### config.mk
export PLATFORM = asap7
export DESIGN_NAME = alu4_share_arb
export DESIGN_NICKNAME = d
export VERILOG_FILES = /design/src/rtl/alu4_share_arb.sv
export SDC_FILE = /design/constraint.sdc
export NUM_CORES = 1
export LEC_CHECK = 0
export BUFFER_PORTS_ARGS = -buffer_cell BUFx2_ASAP7_75t_R
export CELL_PAD_IN_SITES_DETAIL_PLACEMENT = 1
export CELL_PAD_IN_SITES_GLOBAL_PLACEMENT = 1
export CORE_MARGIN = 1
export CORE_UTILIZATION = 40
export CORNER = BC
export CTS_CLUSTER_SIZE = 28
export DETAILED_ROUTE_END_ITERATION = 10
export PLACE_DENSITY_LB_ADDON = 0.1
export SLEW_MARGIN = 20
export SYNTH_ARGS = -nofsm -noshare
export SYNTH_HDL_FRONTEND = slang
export SYNTH_SLANG_ARGS = --single-unit
export TNS_END_PERCENT = 5
### constraint.sdc
# times in ps, capacitances in fF
create_clock -name clk -period 200 [get_ports clk]
set_input_delay 0 -clock clk [delete_from_list [all_inputs] [get_ports clk]]
set_output_delay 0 -clock clk [all_outputs]
set_load 10 [all_outputs]
### src/rtl/alu4_share_arb.sv
// alu4_share_arb: shares one combinational alu4 between two requesters.
// Round-robin grant, operands sequenced SETUP -> EXEC so that alu_sel is
// parked at 0 between ops, result captured and returned tagged with the id.
// Optional grant statistics: define ALU_ARB_STATS_EN to add gnt_cnt0/gnt_cnt1.
module alu4_share_arb #(
  parameter int DATA_W     = 4,
  parameter int SEL_W      = 3,
  parameter int SETTLE_CYC = 1
) (
  input  logic              clk,
  input  logic              rst,
  input  logic              req0_valid,
  output logic              req0_ready,
  input  logic [DATA_W-1:0] req0_a,
  input  logic [DATA_W-1:0] req0_b,
  input  logic [SEL_W-1:0]  req0_sel,
  input  logic              req1_valid,
  output logic              req1_ready,
  input  logic [DATA_W-1:0] req1_a,
  input  logic [DATA_W-1:0] req1_b,
  input  logic [SEL_W-1:0]  req1_sel,
  output logic [DATA_W-1:0] alu_a,
  output logic [DATA_W-1:0] alu_b,
  output logic [SEL_W-1:0]  alu_sel,
  input  logic [DATA_W-1:0] alu_out,
  input  logic              alu_c,
  input  logic              alu_z,
  input  logic              alu_v,
  output logic              rsp_valid,
  input  logic              rsp_ready,
  output logic              rsp_id,
  output logic [DATA_W-1:0] rsp_out,
  output logic              rsp_c,
  output logic              rsp_z,
  output logic              rsp_v
`ifdef ALU_ARB_STATS_EN
  ,
  output logic [7:0]        gnt_cnt0,
  output logic [7:0]        gnt_cnt1
`endif
);

  typedef enum logic [1:0] {S_IDLE, S_SETUP, S_EXEC, S_RESP} state_t;

  localparam logic [3:0] SETTLE_LAST = 4'(SETTLE_CYC - 1);

  state_t              state_q, state_d;
  logic                rr_q, rr_d;
  logic [DATA_W-1:0]   a_q, a_d;
  logic [DATA_W-1:0]   b_q, b_d;
  logic [SEL_W-1:0]    sel_q, sel_d;
  logic                id_q, id_d;
  logic [3:0]          cnt_q, cnt_d;
  logic                rsp_id_q, rsp_id_d;
  logic [DATA_W-1:0]   rsp_out_q, rsp_out_d;
  logic                rsp_c_q, rsp_c_d;
  logic                rsp_z_q, rsp_z_d;
  logic                rsp_v_q, rsp_v_d;
  logic                grant0, grant1;

  assign grant0 = req0_valid & (~req1_valid | ~rr_q);
  assign grant1 = req1_valid & (~req0_valid | rr_q);

  assign alu_a     = a_q;
  assign alu_b     = b_q;
  assign rsp_valid = (state_q == S_RESP);
  assign rsp_id    = rsp_id_q;
  assign rsp_out   = rsp_out_q;
  assign rsp_c     = rsp_c_q;
  assign rsp_z     = rsp_z_q;
  assign rsp_v     = rsp_v_q;

  // Next-state, operand latch, result capture and handshake outputs.
  always_comb begin
    state_d    = state_q;
    rr_d       = rr_q;
    a_d        = a_q;
    b_d        = b_q;
    sel_d      = sel_q;
    id_d       = id_q;
    cnt_d      = cnt_q;
    rsp_id_d   = rsp_id_q;
    rsp_out_d  = rsp_out_q;
    rsp_c_d    = rsp_c_q;
    rsp_z_d    = rsp_z_q;
    rsp_v_d    = rsp_v_q;
    req0_ready = 1'b0;
    req1_ready = 1'b0;
    alu_sel    = '0;
    case (state_q)
      S_IDLE: begin
        req0_ready = grant0;
        req1_ready = grant1;
        if (grant0 | grant1) begin
          a_d     = grant1 ? req1_a   : req0_a;
          b_d     = grant1 ? req1_b   : req0_b;
          sel_d   = grant1 ? req1_sel : req0_sel;
          id_d    = grant1;
          rr_d    = ~grant1;
          state_d = S_SETUP;
        end
      end
      S_SETUP: begin
        cnt_d   = '0;
        state_d = S_EXEC;
      end
      S_EXEC: begin
        alu_sel = sel_q;
        if (cnt_q == SETTLE_LAST) begin
          rsp_id_d  = id_q;
          rsp_out_d = alu_out;
          rsp_c_d   = alu_c;
          rsp_z_d   = alu_z;
          rsp_v_d   = alu_v;
          state_d   = S_RESP;
        end else begin
          cnt_d = cnt_q + 4'd1;
        end
      end
      S_RESP: begin
        if (rsp_ready) state_d = S_IDLE;
      end
      default: state_d = S_IDLE;
    endcase
  end

  // State and datapath registers; reset discards any in-flight op.
  always_ff @(posedge clk or posedge rst) begin
    if (rst) begin
      state_q   <= S_IDLE;
      rr_q      <= 1'b0;
      a_q       <= '0;
      b_q       <= '0;
      sel_q     <= '0;
      id_q      <= 1'b0;
      cnt_q     <= '0;
      rsp_id_q  <= 1'b0;
      rsp_out_q <= '0;
      rsp_c_q   <= 1'b0;
      rsp_z_q   <= 1'b0;
      rsp_v_q   <= 1'b0;
    end else begin
      state_q   <= state_d;
      rr_q      <= rr_d;
      a_q       <= a_d;
      b_q       <= b_d;
      sel_q     <= sel_d;
      id_q      <= id_d;
      cnt_q     <= cnt_d;
      rsp_id_q  <= rsp_id_d;
      rsp_out_q <= rsp_out_d;
      rsp_c_q   <= rsp_c_d;
      rsp_z_q   <= rsp_z_d;
      rsp_v_q   <= rsp_v_d;
    end
  end

`ifdef ALU_ARB_STATS_EN
  logic [7:0] gnt_cnt0_q, gnt_cnt0_d;
  logic [7:0] gnt_cnt1_q, gnt_cnt1_d;

  assign gnt_cnt0 = gnt_cnt0_q;
  assign gnt_cnt1 = gnt_cnt1_q;

  // Saturating per-requester handshake counters.
  always_comb begin
    gnt_cnt0_d = gnt_cnt0_q;
    gnt_cnt1_d = gnt_cnt1_q;
    if (req0_valid && req0_ready && gnt_cnt0_q != 8'hFF) gnt_cnt0_d = gnt_cnt0_q + 8'd1;
    if (req1_valid && req1_ready && gnt_cnt1_q != 8'hFF) gnt_cnt1_d = gnt_cnt1_q + 8'd1;
  end

  // Counter registers, cleared by reset.
  always_ff @(posedge clk or posedge rst) begin
    if (rst) begin
      gnt_cnt0_q <= '0;
      gnt_cnt1_q <= '0;
    end else begin
      gnt_cnt0_q <= gnt_cnt0_d;
      gnt_cnt1_q <= gnt_cnt1_d;
    end
  end
`endif

endmodule
Yosys cells after proc, flatten, opt, wreduce, memory -nomap -nowiden
Index checks and enable logic that the tools add are counted.
{"block": "classes", "add_sub_neg": 1, "eq_ne": 7, "n_mux": 12, "n_bitwise": 9, "n_reduce_logical": 7}
{"op": "$mux W4", "n": 3}
{"op": "$pmux W2 S4", "n": 1}
{"op": "$pmux W4 S2", "n": 1}
{"op": "$mux W2", "n": 3}
{"op": "$mux W3", "n": 2}
{"op": "$ne A2 B2 Y1 const B", "n": 3}
{"op": "$reduce_and A2 Y1", "n": 3}
{"op": "$add A4 B1 Y4 const B", "n": 1}
{"op": "$eq A2 B2 Y1 const B", "n": 2}
{"op": "$logic_not A4 Y1", "n": 1}
{"op": "$not A1 Y1", "n": 4}
{"op": "$or A1 B1 Y1", "n": 3}
{"op": "$reduce_and A3 Y1", "n": 1}
{"op": "$and A1 B1 Y1", "n": 2}
{"op": "$eq A2 B1 Y1 const B", "n": 1}
{"op": "$logic_not A2 Y1", "n": 1}
{"op": "$mux W1", "n": 2}
{"op": "$ne A2 B1 Y1 const B", "n": 1}
{"op": "$reduce_bool A2 Y1", "n": 1}
{"block": "word_totals", "regBits": 27, "in_bits": 34, "out_inout_bits": 22, "elab_cells": 48}

Longest topological paths before layout
Gate-level depths: netlist (run 1).
{"block": "logic_depth", "word_depth": 6, "ltp_mapped": 7, "ltp_nobuf": 4}

Worst setup path after synthesis (run 1)
Ideal clock, no wire load.
{"block": "synth_path", "path_type": "register to register", "from": "reg cnt_q[1]", "to": "reg rsp_out_q[0], in the netlist rsp_out[0]", "setup_time_ps": 14.6, "t_arrival_ps": 147.0, "t_required_ps": 185.4, "setup_slack_ps": 38.3, "path_stages_with_launch": 7, "path_buffers": 2, "period_less_slack_ps": 161.7, "cell_sequence": "DFFASRHQNx1 NAND3x1 OR4x1 BUFx6f BUFx12f NAND2x2 OA21x2"}
{"block": "synth_between", "elab_chain_len": 2}
{"element": "from (decl)", "line": "53", "source": "logic [3:0] cnt_q, cnt_d;"}
{"element": "from (signal assigned)", "line": "149", "source": "cnt_q <= cnt_d;"}
{"element": "$logic_not A4 Y1", "line": "109", "source": "if (cnt_q == SETTLE_LAST) begin"}
{"element": "$reduce_and A2 Y1 (no line)"}
{"element": "to (signal assigned)", "line": "151", "source": "rsp_out_q <= rsp_out_d;"}
{"element": "to (decl)", "line": "55", "source": "logic [DATA_W-1:0] rsp_out_q, rsp_out_d;"}
No other way between the ends.
A chain may end at the register's enable or synchronous reset.

Worst setup path after layout (run 1)
{"block": "layout_path", "from": "reg cnt_q[0]", "to": "reg rsp_out_q[3], in the netlist rsp_out[3]"}
Same word-level chain as after synthesis.

==> qor.csv, run 1 <==
stage,metric,value,unit
status,status,finished with violations,
status,violations,negative hold slack,
setup_path,cp_slowest_cell,DFFASRHQNx1,
worst_hold_path,hold_class,input port to async pin,
grt,grt-busiest-layer,M3,
sta,hold_violations,6,
power,power_frac_comb,63.7,%
power,swShare,49.9,%
grt,grt_pass1_vias,2227,
clock_tree,cts_tree,built,
clock_tree,htree_levels,1,
synthesis,yosys_warnings,1,
drt,dr_total_vias,2110,
final_layout,instances_no_fill,378,
setup_path,endpoint_kind,register,
sta,fin_crit,195,ps
clock_tree,numCtsBuffers,3,
final_layout,area_growth,61.0,%
sta,skew,2.07,ps
drt,wl_per_cell,1.83,um
synthesis,synth-seq-area-share,46.8,%
floorplan,placementRows,27,
power,power.internal,714,uW
placed_design,place_hpwl,340,um
sta,relSlewSlack,46.6,%
drt,viasPerCell,5.58,
sta,fin_crit_sh,97.4,%
final_layout,nFillCells,474,
clock_tree,cts-root-buf,BUFx2,
setup_path,cp_cell_sequence,INVx1 -> OR4x1 -> BUFx3 -> NAND2x1 -> OA21x2 -> BUFx2,
floorplan,die_x,9.39,um
placed_design,place.gp.congestion,0.506,
power,p_per_area,40500,nW/um^2
floorplan,pin_count,56,
grt,grt_use_m2,19.3,%
grt,grt_usage,9.87,%
floorplan,die-area,88.2,um^2
power,p_leak,0.0178,uW
setup_path,cpPeakStageDelay,59,ps
power,p_switching,711,uW
synthesis,syn-cell-area,21.9,um^2
final_layout,layout-drive-gt1-share,54.3,%
grt,m3_usage,22.6,%
setup_path,path_class,register to register,
grt,grtUsagem4,2.89,%
sta,slew_violations,0,
setup_path,path_delay_family,flip-flops,
power,p_clk_share,8.3,%
sta,fmaxAchievable,5.13,GHz
drt,remaining_drc_errors,0,
grt,grt_pass1_wl,1100,um
sta,holdWs,-2.23,ps
drt,routed_wl,690,um
clock_tree,cts_max_path_buffers,2,
setup_path,worstPathRequired,228,ps
clock_tree,path_clk_slew,34,ps
floorplan,die_h,9.39,um
setup_path,startpoint_type,register,
placed_design,port-buffer-count,55,
clock_tree,cts.sinks,27,
final_layout,diodes,0,
final_layout,layout.nets,359,
setup_path,cp_max_fo,17,
sta,worst_pin_slew,171,ps
setup_path,r2r_slack,5,ps
synthesis,synthArstFlopShare,100,%
synthesis,syn_inst,147,
sta,rsz0062_at_grt,no,
floorplan,fp.coreArea,53.5,um^2
run,max_cap_viol_count,0,
drt,ant_nets,0,
power,p_seq_share,28.0,%
synthesis,ys_ff_latch,27,
setup_path,worst-path-buf-inv,3,
sta,setup_viol,0,
clock_tree,insertion_delay,38,ps
setup_path,r2r_start,cnt_q[0],
grt,grt_max_degree,28,
synthesis,yosysUniqueCellTypes,24,
drt,drtIter0Drc,39,
setup_path,worstRegToRegCells,6,
power,peakVddDrop,7.34,mV
setup_path,setup.worst_path.end,rsp_out[3],
synthesis,syn_avg_cell_area,0.149,um^2
setup_path,timing.rr.end,rsp_out[3],
grt,grt_overflow,0,
setup_path,cp_data_arrival_time,222,ps
sta,setup_tns,0,ps
setup_path,critical_path_cell_count,6,
setup_path,crit_path_start,cnt_q[0],
floorplan,initial_utilization,40.8,%
placed_design,placed_cells,276,
drt,first_pass_iters,3,
synthesis,synthFlopType,DFFASRHQNx1,
-- worst min-delay path by stage --
| stage | start | end | slack, ps | cells after the start |
|---|---|---|---|---|
| global placement | rsp_ready | state_q[1] | 10 | 2 |
| floorplan | rsp_ready | state_q[1] | -5 | 1 |
| global route | rst | rsp_out[3] | 1 | 2 |
| CTS | rst | rsp_out[3] | 1 | 2 |
| detailed placement | rsp_ready | state_q[1] | 10 | 2 |
| finish | rst | alu_a[1] | -2 | 2 |
-- sequential cells by signal (all words and copies together), names as in the netlist --
name	cells
alu_a	4
rsp_out	4
alu_b	4
rsp_z	1
cnt_q	4
rsp_v	1
sel_q	3
rsp_id	1
state_q	2
id_q	1
rsp_c	1
rr_q	1
-- cell families after synthesis --
logic type / count (synthesis) / synth area share (%)
AOI/OAI and AO/OA: 43 / 23.3
other: 1 / 0.200
buffers and inverters: 35 / 11.8
DFF: 27 / 46.8
and+or+nand+nor: 41 / 17.9
-- power by group through the flow --
stage	registers (uW)	clock network, uW	logic (uW)
after global placement	410	0	730
after global routing	403	123	936
after detailed placement	414	0	736
final	399	118	908
after CTS	403	120	858
after floorplan	388	0	676
-- synth_stat cells (2+ instances only) --
cell | count | area, um^2
OA21x2 | 9 | 0.919
AOI22x1 | 11 | 1.60
OA211x2 | 2 | 0.233
BUFx6f | 4 | 0.583
BUFx2 | 2 | 0.146
AND3x1 | 4 | 0.350
AOI21x1 | 13 | 1.52
NAND3x1 | 2 | 0.321
BUFx3 | 2 | 0.175
BUFx12f | 2 | 0.525
OAI21x1 | 3 | 0.350
OR4x1 | 4 | 0.408
AO21x1 | 4 | 0.350
DFFASRHQNx1 | 27 | 10.2
OR3x1 | 2 | 0.175
INVx1 | 24 | 1.05
NAND2x1 | 22 | 1.92
NOR2x1 | 4 | 0.350
-- layout by cell type (no fill, tap or decap), drive strengths merged --
master and instances:
BUF 161, DFFASRHQN 27, TIEHI 27, INV 25, NAND2 23, AOI21 13, AOI22 11, OA21 9
OR4 4, AND3 4, AO21 4, NOR2 4, OAI21 3, OR3 2, OA211 2, NAND3 2
AND2 2, AO32 1
-- through the flow --
step | util (%) | setup WS, ps | hold slack [ps] | instance area, um^2 | total power [uW]
6_report | 65.7 | 5.18 | -2.23 | 35.2 | 1430
5_1_grt | 65.7 | 0.111 | 1.27 | 35.2 | 1460
4_1_cts | 65.3 | 0.149 | 1.10 | 35.0 | 1380
3_5_place_dp | 51.4 | 24.1 | 9.84 | 27.5 | 1150
3_3_place_gp | 51.4 | 25.7 | 9.62 | 27.5 | 1140
2_1_floorplan | - | 38.3 | -4.79 | 23.0 | 1060
-- worst reg2reg max path, stage by stage (launching register included) --
cell and delay (ps):
DFFASRHQNx1 59, INVx1 17, OR4x1 29, BUFx3 25
NAND2x1 25, OA21x2 17, BUFx2 13
-- final cells by class --
cell class / instances / area [um^2] / area share, %
well taps: 54 / 1.57 / 4.47
flip-flops and latches: 27 / 10.2 / 29.1
clock buffers: 4 / 0.452 / 1.28
tie cells: 27 / 1.18 / 3.36
multi-input cells: 84 / 9.00 / 25.6
repair buffers: 157 / 11.6 / 33.0
inverters: 25 / 1.15 / 3.27
-- what timing repair did --
item	CTS	global route
hold buffers	95	0
setup endpoints to repair	3	19
resized for setup	0	0
pin swaps	0	0
setup buffers	1	2
hold endpoints to repair	21	0
-- layer usage --
layer	routed length (um)	share of wire [%]	vias to the layer above
M1	-	-	805
M2	227	33	1150
M3	382	55	122
M4	52	7.5	33
M5	28	4.1	0
M6	0	0	0
M7	0	0	-
(Power assumes the default switching activity.)
==> run 2, diff against run 1 <==
clock period = 222 ps   (was 200 ps; I/O delays follow)
==> run 2 against run 1 <==
Compared with the run above: the flow still finishes with violations (negative hold slack); global-route usage rose by 0.18 points; hold slack better by 0.27 ps; combinational power down 7.3%; die area unchanged; cell count is 0.26% higher; power shrank 9.9%; core utilization shrank 0.14 points; non-clock buffer count is 1 higher; flip-flop and latch count unchanged; wire length down 1.4%; count of clock-buffer cells in the layout did not move; critical path type unchanged; critical endpoint is now alu_a[0]; largest cell class unchanged; largest power group unchanged.
==> qor.csv, run 2 (synthesized netlist as in run 1, its figures left out) <==
stage,metric,value,unit,change
power,total_power,1280,uW,-9.9%
placed_design,placement.cell_area,27.4,um^2,-0.32%
drt,remaining_drc_errors,0,,unchanged
floorplan,initial_utilization,40.8,%,unchanged
status,violations,negative hold slack,,
sta,fin_crit,198,ps,+3.20 ps
grt,grt_pass1_vias,2205,,-0.99%
clock_tree,insertion_delay,39,ps,about the same
power,power.internal,643,uW,-10%
setup_path,cpPeakStageDelay,61,ps,+2 ps
sta,fmaxAchievable,5.05,GHz,-1.6%
setup_path,path_class,register to register,,
final_layout,diodes,0,,unchanged
placed_design,port-buffer-count,55,,unchanged
run,max_cap_viol_count,0,,unchanged
grt,grt_pass1_wl,1110,um,+0.91%
final_layout,layout.nets,360,,+0.28%
final_layout,area_growth,60.7,%,
final_layout,design_area,35.1,um^2,-0.21%
drt,drtIter0Drc,36,,-7.7%
placed_design,dp_slack,46.7,ps,+22.6 ps
drt,first_pass_iters,3,,unchanged
placed_design,place.gp.congestion,0.509,,+0.65%
sta,rsz0062_at_grt,no,,
sta,setup_tns,0,ps,unchanged
final_layout,final_common_cell,BUFx2,,
grt,grt_max_degree,28,,unchanged
drt,viasPerCell,5.67,,+1.6%
grt,grt_overflow,0,,unchanged
floorplan,die_x,9.39,um,unchanged
placed_design,place_hpwl,350,um,+2.9%
floorplan,die-area,88.2,um^2,unchanged
power,swShare,49.9,%,about the same
floorplan,die_h,9.39,um,unchanged
setup_path,startpoint_type,register,,
drt,dr_wl_m4,61,um,+17%
power,p_seq_share,28.1,%,about the same
drt,wl_m2,228,um,+0.44%
floorplan,placementRows,27,,unchanged
setup_path,endpoint_kind,register,,
status,status,finished with violations,,
final_layout,layout-drive-gt1-share,54.5,%,+0.14 points
sta,holdWs,-1.95,ps,+0.274 ps
clock_tree,cts_max_path_buffers,2,,unchanged
grt,grt_usage,10.0,%,+0.18 points
power,p_switching,641,uW,-9.9%
floorplan,pin_count,56,,unchanged
drt,dr_total_vias,2150,,+1.9%
drt,routed_wl,680,um,-1.4%
drt,ant_nets,0,,unchanged
clock_tree,cts-root-buf,BUFx2,,
setup_path,cpMostUsedCell,BUFx2,,
drt,wl_per_cell,1.79,um,-1.7%
sta,worst_pin_slew,172,ps,+0.938 ps
setup_path,cp_cell_sequence,AND2x4 -> OAI21x1 -> BUFx2 -> BUFx3 -> AOI21x1 -> BUFx2 -> AOI22x1 -> BUFx2,,
sta,setup_viol,0,,unchanged
sta,relSlewSlack,46.3,%,-0.29 points
power,peakVddDrop,5.75,mV,-22%
power,p_clk_share,6.3,%,-2.0 points
setup_path,worstPathRequired,251,ps,+24 ps
clock_tree,numCtsBuffers,3,,unchanged
sta,fin_ws,24.0,ps,+18.8 ps
clock_tree,htree_levels,1,,unchanged
clock_tree,cts_resized,0,,unchanged
power,power_frac_comb,65.6,%,+1.9 points
power,p_per_area,36500,nW/um^2,-9.8%
floorplan,fp.coreArea,53.5,um^2,unchanged
sta,hold_violations,4,,-2
power,p_leak,0.0177,uW,-0.66%
sta,fin_crit_sh,89.2,%,-8.2 points
setup_path,cp_slowest_cell,DFFASRHQNx1,,
clock_tree,path_clk_slew,34,ps,about the same
clock_tree,cts_tree,built,,
drt,dr_wl_m3,365,um,-4.5%
setup_path,cp_max_fo,11,,-6
worst_hold_path,hold_class,input port to async pin,,
final_layout,final_util,65.6,%,-0.14 points
sta,skew,3.96,ps,+1.89 ps
sta,slew_violations,0,,unchanged
final_layout,most-common-layout-cells,"BUFx2 (154), DFFASRHQNx1 (27), TIEHIx1 (27)",,
clock_tree,cts.sinks,27,,unchanged
setup_path,cp_data_arrival_time,227,ps,+5 ps
run 2: cell types whose count changed in the layout (fill, tap and decap cells not counted), sizes merged:
cell,before,now
BUF,161,162
run 2: critical path: cells and delay by family, from the launching register on:
family	cells	cell delay (ps)
AO/OA/AOI/OAI	3	28
buffers and inverters	4	72
AND/OR/NAND/NOR	1	25
flip-flops	1	61
run 2: per-stage QoR:
step	std cells	hold slack (ps)
finish	379	-1.95
global route	379	1.37
CTS	374	2.90
detailed placement	275	9.85
global placement	275	9.87
floorplan	173	-4.79
run 2: path summary, 6_finish.rpt:
| check | startpoint | to | slack, ps | cells after the start |
|---|---|---|---|---|
| max | state_q[0] | alu_a[0] | 24 | 8 |
| min | rst | alu_a[1] | -2 | 2 |
| max reg2reg | state_q[0] | alu_a[0] | 24 | 8 |
| min reg2reg | id_q | id_q | 42 | 1 |
| max in group asynchronous | rst | sel_q[0] | 192 | 2 |
| min in group clk | req1_valid | id_q | 8 | 5 |
run 2: cell type report:
class                   count  area [um^2]
clock buffers               4        0.292
fillers                   480         18.4
inverters                  25         1.15
multi-input cells          84         9.00
flip-flops and latches     27         10.2
well taps                  54         1.57
tie cells                  27         1.18
repair buffers            158         11.7
run 2: power by group through the flow:
| stage | clock network [uW] | registers, uW | logic (uW) |
|---|---|---|---|
| detailed placement | 0 | 377 | 654 |
| finish | 80.5 | 361 | 842 |
| global route | 84.7 | 366 | 870 |
| CTS | 81.1 | 371 | 783 |
| floorplan | 0 | 350 | 609 |
| global placement | 0 | 374 | 649 |
run 2: per-layer routing:
layer	part of all wire (%)	GRT usage, %	vias up
M7	0	0	-
M3	54	22.0	136
M2	34	20.3	1176
M1	-	-	807
M6	0	0	0
M5	3.7	3.12	0
M4	9.0	3.12	31
run 2: what timing repair did:
action / in CTS / in global routing
setup buffers: 0 / 5
hold endpoints to repair: 21 / 0
endpoints found under the setup margin: 0 / 2
hold buffers: 95 / 0
==> run 3, diff against run 2 <==
PLACE_DENSITY_LB_ADDON = 0.05   (was 0.1)
==> run 3 against run 2 <==
Compared with the run above: clock skew decreased by 0.41 ps; non-clock buffer count is 6 lower; critical path type is now register to output pin; the run still ends with negative hold slack unresolved; wire length down 6.2%.
==> qor.csv, run 3 (synthesized netlist as in run 1, its figures left out) <==
stage,metric,value,unit,change
status,status,finished with violations,,
status,violations,negative hold slack,,
grt,grt_overflow,0,,unchanged
grt,grt_use_m2,18.1,%,-2.2 points
grt,grt_pass1_wl,1050,um,-5.7%
clock_tree,insertion_delay,38,ps,about the same
grt,grtUsagem4,3.91,%,+0.79 points
drt,routed_wl,638,um,-6.2%
sta,holdWs,-0.0189,ps,+1.93 ps
sta,hold_violations,1,,-3
clock_tree,cts_max_path_buffers,2,,unchanged
sta,setup_tns,0,ps,unchanged
clock_tree,path_clk_slew,34,ps,about the same
setup_path,setup.worst_path.end,alu_sel[0],,
drt,first_pass_iters,3,,unchanged
sta,rsz0062_at_grt,no,,
power,p_per_area,36500,nW/um^2,-0.22%
setup_path,cp_max_fo,10,,-1
final_layout,area_growth,59.0,%,
final_layout,layout.nets,354,,-1.7%
floorplan,die_x,9.39,um,unchanged
final_layout,nFillCells,458,,-4.6%
clock_tree,numCtsBuffers,3,,unchanged
sta,fmaxAchievable,4.67,GHz,-7.5%
clock_tree,cts_setup_buffers,0,,unchanged
sta,fin_crit_sh,96.4,%,+7.2 points
run,max_cap_viol_count,0,,unchanged
setup_path,timing.rr.end,alu_b[3],,
drt,remaining_drc_errors,0,,unchanged
sta,fin_crit,214,ps,+16.0 ps
setup_path,r2r_start,state_q[1],,
setup_path,r2r_slack,16,ps,-8 ps
drt,ant_nets,0,,unchanged
power,peakVddDrop,5.81,mV,+0.88%
clock_tree,htree_levels,1,,unchanged
drt,wl_per_cell,1.71,um,-4.7%
clock_tree,cts_tree,built,,
setup_path,worstPathRequired,222,ps,-29 ps
final_layout,instances_no_fill,373,,-1.6%
final_layout,regArea,10.2,um^2,unchanged
sta,relSlewSlack,46.3,%,about the same
setup_path,crit_path_start,state_q[1],,
placed_design,placed_cells,274,,-0.36%
floorplan,initial_utilization,40.8,%,unchanged
grt,grt_pass1_vias,2182,,-1.0%
floorplan,fp.coreArea,53.5,um^2,unchanged
drt,wl_m2,213,um,-6.6%
floorplan,placementRows,27,,unchanged
drt,dr_wl_m3,342,um,-6.3%
floorplan,pin_count,56,,unchanged
final_layout,final_common_cell,BUFx2,,
clock_tree,cts.sinks,27,,unchanged
sta,skew,3.55,ps,-0.408 ps
grt,grt-busiest-layer,M3,,
sta,worst_pin_slew,172,ps,-0.134 ps
drt,dr_total_vias,2105,,-2.1%
final_layout,layout-drive-gt1-share,53.6,%,-0.86 points
sta,setup_viol,0,,unchanged
drt,viasPerCell,5.64,,-0.52%
setup_path,endpoint_kind,output pin,,
grt,grt_max_degree,28,,unchanged
setup_path,startpoint_type,register,,
power,p_leak,0.0174,uW,-1.3%
floorplan,die_h,9.39,um,unchanged
grt,m3_usage,20.9,%,-1.1 points
clock_tree,cts-root-buf,BUFx2,,
setup_path,cp_data_arrival_time,214,ps,-13 ps
sta,slew_violations,0,,unchanged
final_layout,diodes,0,,unchanged
placed_design,place_hpwl,355,um,+1.6%
drt,dr_wl_m4,62,um,+1.6%
setup_path,worstRegToRegCells,6,,-2
worst_hold_path,hold_class,input port to async pin,,
drt,drtIter0Drc,17,,-53%
placed_design,place.gp.congestion,0.547,,+7.4%
final_layout,multi_input_area,9.00,um^2,unchanged
floorplan,die-area,88.2,um^2,unchanged
final_layout,most-common-layout-cells,"BUFx2 (153), DFFASRHQNx1 (27), TIEHIx1 (27)",,
grt,grt_usage,9.40,%,-0.65 points
power,total_power,1270,uW,-1.3%
setup_path,path_class,register to output pin,,
placed_design,port-buffer-count,55,,unchanged
[run 3: power by group]
group	internal, uW	switching, uW	total (uW)
sequential	291	83.6	375
combinational	297	489	786
clock	49.4	57.3	107
[run 3: area by class of cell]
cell class	count	area share (%)
Inverter	25	3.31
Tie cell	27	3.40
Clock buffer	4	1.30
Tap cell	54	4.53
Sequential cell	27	29.4
Timing Repair Buffer	152	32.1
Multi-Input combinational cell	84	25.9
[run 3: what timing repair did]
action                                  in CTS  in global routing
endpoints found under the setup margin       0                  0
hold buffers                                95                  0
gates resized for setup                      0                  0
hold endpoints to repair                    21                  0
[run 3: routing by layer]
layer  part of all wire, %  up-vias
M7                       0        -
M5                     3.1        0
M1                       -      795
M4                     9.7       30
M2                      33     1161
M6                       0        0
M3                      54      119
[run 3: critical path, stage by stage (launching register included)]
cell and delay, ps:
DFFASRHQNx1 72, INVx1 30, NAND2x1 29, NOR2x1 13, BUFx2 27
[run 3: stage by stage]
step           utilization (%)  setup slack [ps]  hold WS [ps]  area, um^2
6_report                  64.9              8.03       -0.0189        34.8
3_3_place_gp              51.1              42.3          9.11        27.4
4_1_cts                   64.9              11.4          1.53        34.8
2_1_floorplan                -              60.3         -4.79        23.0
5_1_grt                   64.9             0.809          2.05        34.8
3_5_place_dp              51.1              38.0          9.14        27.4
[run 3: worst min path at each step]
stage                 end  slack [ps]
2_1_floorplan  state_q[1]          -5
3_3_place_gp   state_q[1]           9
3_5_place_dp   state_q[1]           9
4_1_cts          alu_b[3]           2
5_1_grt          alu_a[1]           2
6_report         alu_a[1]       -0.02
